[config.mk]
export PLATFORM = asap7
export DESIGN_NAME = cmd_rx_port_flat
export DESIGN_NICKNAME = d
export VERILOG_FILES = /design/src/rtl/cmd_rx_port_if.sv /design/src/rtl/cmd_rx_port.sv /design/src/flat_wrapper.sv
export SDC_FILE = /design/constraint.sdc
export NUM_CORES = 1
export LEC_CHECK = 0
export BUFFER_PORTS_ARGS = -buffer_cell BUFx2_ASAP7_75t_R
export CELL_PAD_IN_SITES_DETAIL_PLACEMENT = 0
export CELL_PAD_IN_SITES_GLOBAL_PLACEMENT = 1
export CORE_UTILIZATION = 49
export CORNER = TC
export CTS_CLUSTER_SIZE = 20
export DETAILED_ROUTE_END_ITERATION = 7
export GPL_ROUTABILITY_DRIVEN = 0
export PLACE_DENSITY = 0.84
export SLEW_MARGIN = 10
export SYNTH_ARGS = -nofsm -noshare
export SYNTH_HDL_FRONTEND = slang
export SYNTH_SLANG_ARGS = --single-unit
[constraint.sdc]
# times in ps, capacitances in fF
create_clock -name clk -period 491 [get_ports clk]
set_clock_uncertainty 5 [all_clocks]
set_input_delay 73.65 -clock clk [delete_from_list [all_inputs] [get_ports clk]]
set_output_delay 73.65 -clock clk [all_outputs]
set_load 1 [all_outputs]
[src/rtl/cmd_rx_port_if.sv]
// Processor-side port bus plus the serial receive stream feeding cmd_rx_port.
// master = processor/receiver side, slave = the receive buffer itself.
interface cmd_rx_port_if;
  logic [7:0] rx_data;
  logic       rx_valid;
  logic [7:0] port_id;
  logic [7:0] port_out;
  logic       write_strobe;
  logic       read_strobe;
  logic       interrupt_ack;
  logic [7:0] port_in;
  logic       interrupt;
  logic       overflow;

  modport master (
    output rx_data, rx_valid, port_id, port_out, write_strobe, read_strobe, interrupt_ack,
    input  port_in, interrupt, overflow
  );

  modport slave (
    input  rx_data, rx_valid, port_id, port_out, write_strobe, read_strobe, interrupt_ack,
    output port_in, interrupt, overflow
  );
endinterface

[src/rtl/cmd_rx_port.sv]
// Port-mapped receive FIFO in front of the command-control processor: buffers
// serial bytes, exposes data/status/count ports and a level interrupt.
module cmd_rx_port #(
  parameter int         DEPTH_LOG2  = 4,
  parameter logic [7:0] DATA_PORT   = 8'h00,
  parameter logic [7:0] STATUS_PORT = 8'h01,
  parameter logic [7:0] COUNT_PORT  = 8'h02,
  parameter logic [7:0] CTRL_PORT   = 8'h03
) (
  input  logic         clk,
  input  logic         reset,
  cmd_rx_port_if.slave bus
);

  localparam int DEPTH = 1 << DEPTH_LOG2;
  localparam logic [DEPTH_LOG2:0] FULL_COUNT = {1'b1, {DEPTH_LOG2{1'b0}}};

  typedef logic [DEPTH_LOG2-1:0] ptr_t;
  typedef logic [DEPTH_LOG2:0]   cnt_t;

  logic [7:0] mem [DEPTH];
  ptr_t       wr_ptr, rd_ptr, rd_ptr_inc;
  cnt_t       count;
  logic       overflow_q;
  logic       int_en;
  logic       interrupt_q;
  logic [7:0] port_in_q;

  logic       empty, full;
  logic       ctrl_wr, flush, clr_ovf;
  logic       pop, push_ok, push_rej;
  logic [7:0] status;
  logic [7:0] head_next;
  logic [7:0] port_in_next;

  always_comb begin
    empty      = (count == '0);
    full       = (count == FULL_COUNT);
    ctrl_wr    = bus.write_strobe && (bus.port_id == CTRL_PORT);
    flush      = ctrl_wr && bus.port_out[1];
    clr_ovf    = ctrl_wr && bus.port_out[2];
    pop        = bus.read_strobe && (bus.port_id == DATA_PORT) && !empty;
    // Flush dominates a concurrent push: the byte is discarded, not counted as overflow.
    push_ok    = bus.rx_valid && (!full || pop) && !flush;
    push_rej   = bus.rx_valid && full && !pop && !flush;
    rd_ptr_inc = rd_ptr + 1'b1;
    status     = {4'b0000, int_en, overflow_q, full, !empty};
  end

  // Look ahead to the post-pop head so back-to-back DATA reads need no bubble.
  // A byte pushed in the same cycle becomes that head when only one was queued.
  always_comb begin
    head_next = mem[rd_ptr];
    if (pop) begin
      if (push_ok && (wr_ptr == rd_ptr_inc)) head_next = bus.rx_data;
      else                                   head_next = mem[rd_ptr_inc];
    end
  end

  always_comb begin
    // NOTE: every output of an always_comb gets a default first so no path infers a latch.
    port_in_next = 8'h00;
    case (bus.port_id)
      DATA_PORT:   port_in_next = head_next;
      STATUS_PORT: port_in_next = status;
      COUNT_PORT:  port_in_next = {{(7 - DEPTH_LOG2){1'b0}}, count};
      default:     port_in_next = 8'h00;
    endcase
  end

  // NOTE: the storage array carries no reset; pointers and count define validity.
  always_ff @(posedge clk) begin
    if (push_ok) mem[wr_ptr] <= bus.rx_data;
  end

  // NOTE: state registers use non-blocking assignments so every flop samples pre-edge values.
  always_ff @(posedge clk or posedge reset) begin
    if (reset) begin
      wr_ptr <= '0;
      rd_ptr <= '0;
      count  <= '0;
    end else if (flush) begin
      wr_ptr <= '0;
      rd_ptr <= '0;
      count  <= '0;
    end else begin
      if (push_ok) wr_ptr <= wr_ptr + 1'b1;
      if (pop)     rd_ptr <= rd_ptr_inc;
      case ({push_ok, pop})
        2'b10:   count <= count + 1'b1;
        2'b01:   count <= count - 1'b1;
        default: count <= count;
      endcase
    end
  end

  // A rejected push outranks a same-cycle clear so no loss goes unreported.
  always_ff @(posedge clk or posedge reset) begin
    if (reset)         overflow_q <= 1'b0;
    else if (push_rej) overflow_q <= 1'b1;
    else if (clr_ovf)  overflow_q <= 1'b0;
  end

  always_ff @(posedge clk or posedge reset) begin
    if (reset)        int_en <= 1'b0;
    else if (ctrl_wr) int_en <= bus.port_out[0];
  end

  always_ff @(posedge clk or posedge reset) begin
    if (reset) begin
      interrupt_q <= 1'b0;
      port_in_q   <= 8'h00;
    end else begin
      interrupt_q <= int_en && !empty && !bus.interrupt_ack;
      port_in_q   <= port_in_next;
    end
  end

  assign bus.port_in   = port_in_q;
  assign bus.interrupt = interrupt_q;
  assign bus.overflow  = overflow_q;

endmodule

[src/flat_wrapper.sv]
// flat-port wrapper written by rule: the top's interface ports become plain ports
module cmd_rx_port_flat 
#(
  parameter int         DEPTH_LOG2  = 4,
  parameter logic [7:0] DATA_PORT   = 8'h00,
  parameter logic [7:0] STATUS_PORT = 8'h01,
  parameter logic [7:0] COUNT_PORT  = 8'h02,
  parameter logic [7:0] CTRL_PORT   = 8'h03
)
  (clk, reset, bus_rx_data, bus_rx_valid, bus_port_id, bus_port_out, bus_write_strobe, bus_read_strobe, bus_interrupt_ack, bus_port_in, bus_interrupt, bus_overflow);
  cmd_rx_port_if bus_i ();
  input  logic clk;
  input  logic reset;
  input wire logic [$bits(bus_i.rx_data)-1:0] bus_rx_data;
  input wire logic [$bits(bus_i.rx_valid)-1:0] bus_rx_valid;
  input wire logic [$bits(bus_i.port_id)-1:0] bus_port_id;
  input wire logic [$bits(bus_i.port_out)-1:0] bus_port_out;
  input wire logic [$bits(bus_i.write_strobe)-1:0] bus_write_strobe;
  input wire logic [$bits(bus_i.read_strobe)-1:0] bus_read_strobe;
  input wire logic [$bits(bus_i.interrupt_ack)-1:0] bus_interrupt_ack;
  output wire logic [$bits(bus_i.port_in)-1:0] bus_port_in;
  output wire logic [$bits(bus_i.interrupt)-1:0] bus_interrupt;
  output wire logic [$bits(bus_i.overflow)-1:0] bus_overflow;
  assign bus_i.rx_data = bus_rx_data;
  assign bus_i.rx_valid = bus_rx_valid;
  assign bus_i.port_id = bus_port_id;
  assign bus_i.port_out = bus_port_out;
  assign bus_i.write_strobe = bus_write_strobe;
  assign bus_i.read_strobe = bus_read_strobe;
  assign bus_i.interrupt_ack = bus_interrupt_ack;
  assign bus_port_in = bus_i.port_in;
  assign bus_interrupt = bus_i.interrupt;
  assign bus_overflow = bus_i.overflow;
  cmd_rx_port #(.DEPTH_LOG2(DEPTH_LOG2), .DATA_PORT(DATA_PORT), .STATUS_PORT(STATUS_PORT), .COUNT_PORT(COUNT_PORT), .CTRL_PORT(CTRL_PORT)) u_core (.clk(clk), .reset(reset), .bus(bus_i));
endmodule
==> metrics.csv <==
metric,value,unit
status,completed,
Rel. slew slack,37.3,%
die span in x,18.1,um
top sig layer,M5,
die footprint,327,sq um
CP top delay family,simple AND/OR/NAND/NOR gates,
DR iter-0 viols,280,
Initial Util,49.7,%
Final Max Slew Viols,0,
Buffers & Inverters on Critical Path,1,
Synth Register Bits,152,
DR WL M4,350,um
asr flop ratio synth,15.8,%
Hold Fails Final Rpt,0,
RSZ-0062 raised after global routing,false,
most numerous cell in the Yosys netlist,AO21x1,
Mapped Area,127,sq um
Max IR drop VDD,0.00546,V
critical path arrival,483,ps
CTS tree,done,
PostCTS Resize Cnt,0,
via count,9580,
IO buf count,34,
"Clk Latency, worst-skew pair",87,ps
Worst Setup Path Type,reg -> reg,
min-delay src,bus_port_out[0],
Final Hold Slack,6.81,ps
total grt overflow,0,
vias per cell,8.03,
reg2reg end,u_core.mem[11][7],
reg2reg setup slack,71,ps
max cap viols,0,
Setup-failing EPs final,0,
CP required,554,ps
worst-path cell chain,INVx1 -> OR5x1 -> OA211x2 -> AND3x1 -> NAND2x1 -> NOR2x1 -> AOI21x1,
Routed Antenna Nets,0,
dominant cells by area after synthesis,"DFFHQNx1 29%, AO21x1 11%, OA211x2 9.5%, NAND2x1 7.4%, DFFASRHQNx1 7.2%",
layout net count,1094,
crit share post-route,85.5,%
clk buf depth,2,
Post-Route WL,3040,um
Hold/Removal Path Class,in -> reg,
largest net degree at the start of global routing,88,
sequential share of the synthesized area,36.6,%
cell taking the most area after synthesis,DFFHQNx1,
reg2reg start,u_core.count[0],
Placeable Area,255,sq um
Crit-path slowest cell,DFFASRHQNx1,
Max Fclk,2380,MHz
Worst Setup Start Kind,flip-flop,
global-route usage over all layers,11.2,%
Post-synth top cells,"153 x AO21x1, 128 x DFFHQNx1, 107 x NAND2x1, 103 x OA211x2, 102 x INVx1",
placed insts,1160,
vias in the first global route,8303,
setup TNS,0,ps
Crit. Startpoint,u_core.count[0],
Ys Warns,1,
WP depth,7,
share of cells above drive strength 1,29.8,%
PD cells,15500,nW/um^2
post-route insts no fill,1193,
post-route cell area,138,sq um
global-route wire length before repair,4560,um
M3 routed WL,1470,um
worst reg2reg path depth,7,
I/O Pins,40,
DRC viols,0,
Die Ht,18.1,um
Setup crit end,u_core.mem[11][7],
H-tree levels,4,
Setup crit end kind,flip-flop,
ys flop type,DFFHQNx1,
clk root buf,BUFx4,
antenna cell count,0,
drt wl/cell,2.55,um
Critical Path Max Stage Delay,83,ps
Syn Inst Count,1041,
Pleak,113,nW
"Area growth, synth to finish",8.89,%
worst-margin pin slew,201,ps
"Setup Fix Bufs, Post-CTS",0,
"Reg clk slew, reported paths",18,ps
clock sinks,152,
site row count,59,
TritonRoute pass-1 iters,4,
DP Wirelength,2030,um
wire length on M2,1180,um
Post-DP Area,130,sq um
number of library cell types mapped by synthesis,34,
top-area cell type share of the netlist area,29.4,%
Tmin final,420,ps
Avg Inst Size Synth,0.122,sq um
crit-path max FO,11,
clock buffer count from CTS,17,
## final cells by class
class	instances	area (sq um)
Tap cell	118	3.44
Fill cell	1343	117
Tie cell	24	1.05
Clock buffer	22	5.55
Timing Repair Buffer	62	5.21
Clock inverter	10	2.22
Multi-Input combinational cell	703	69.9
Sequential cell	152	46.4
Inverter	102	4.46
## repair_timing
| action | in CTS | in global routing |
|---|---|---|
| setup endpoints to repair | 0 | 0 |
| hold buffers | 0 | 1 |
| hold endpoints to repair | 0 | 1 |
## cells by family (layout without fill, tap and decap cells)
| logic type | after synthesis | after routing | share of synthesized area [%] |
|---|---|---|---|
| compound gates | 381 | 381 | 31.4 |
| xor+xnor | 10 | 10 | 1.26 |
| fa+ha+maj | 2 | 2 | 0.322 |
| buf+inv | 185 | 196 | 8.35 |
| flops | 152 | 152 | 36.6 |
| other cells | 1 | 24 | 0.0345 |
| simple gates | 310 | 310 | 22.0 |
## worst min path at each step
stage | depth (start not counted) | end | slack (ps)
floorplan | 1 | u_core.mem[11][0] | 46
global placement | 1 | u_core.mem[11][0] | 48
detailed placement | 1 | u_core.mem[11][0] | 48
CTS | 3 | u_core.bus.interrupt | 0.5
global route | 2 | u_core.int_en | 3
finish | 2 | u_core.int_en | 7
## layer usage
metal  global-route usage (%)  up-vias
M3                       22.5      645
M5                       2.04        0
M2                       27.3     5263
M6                          0        0
M1                          -     3636
M7                          0        -
M4                       2.95       36
## report_power, final
| group | leakage, nW | internal [mW] | switching, mW |
|---|---|---|---|
| logic | 69.3 | 0.487 | 0.412 |
| registers | 33.3 | 0.673 | 0.133 |
| clock network | 10.2 | 0.259 | 0.175 |
## state kept, by name, summed over array words and instances (netlist names)
signal,cells
u_core.bus.interrupt,1
u_core.bus.overflow,1
u_core.bus.port_in,8
u_core.count,5
u_core.int_en,1
u_core.mem,128
u_core.rd_ptr,4
u_core.wr_ptr,4
## cells in the final DEF (no fill, tap or decap), types with 7 or more instances in the layout
cell type | netlist | layout
AO21x1 | 153 | 153
DFFHQNx1 | 128 | 128
NAND2x1 | 107 | 107
OA211x2 | 103 | 103
INVx1 | 102 | 102
OA21x2 | 78 | 78
NOR2x1 | 69 | 69
OR3x1 | 44 | 44
AND3x1 | 37 | 37
BUFx2 | 81 | 35
DFFASRHQNx1 | 24 | 24
TIEHIx1 | 1 | 24
AND2x2 | 22 | 22
BUFx3 | 1 | 22
BUFx10 | 0 | 16
OAI22x1 | 11 | 11
XNOR2x2 | 10 | 10
AOI21x1 | 8 | 8
OAI21x1 | 7 | 7
## metrics by stage
stage	util (%)	worst slack [ps]	power [mW]
finish	54.1	71.4	2.14
global route	54.1	63.8	2.20
CTS	54.1	81.6	2.13
detailed placement	51.0	37.1	1.71
global placement	51.0	38.9	1.70
floorplan	-	56.3	1.61
Note: power is estimated with default switching activity, not from simulation.
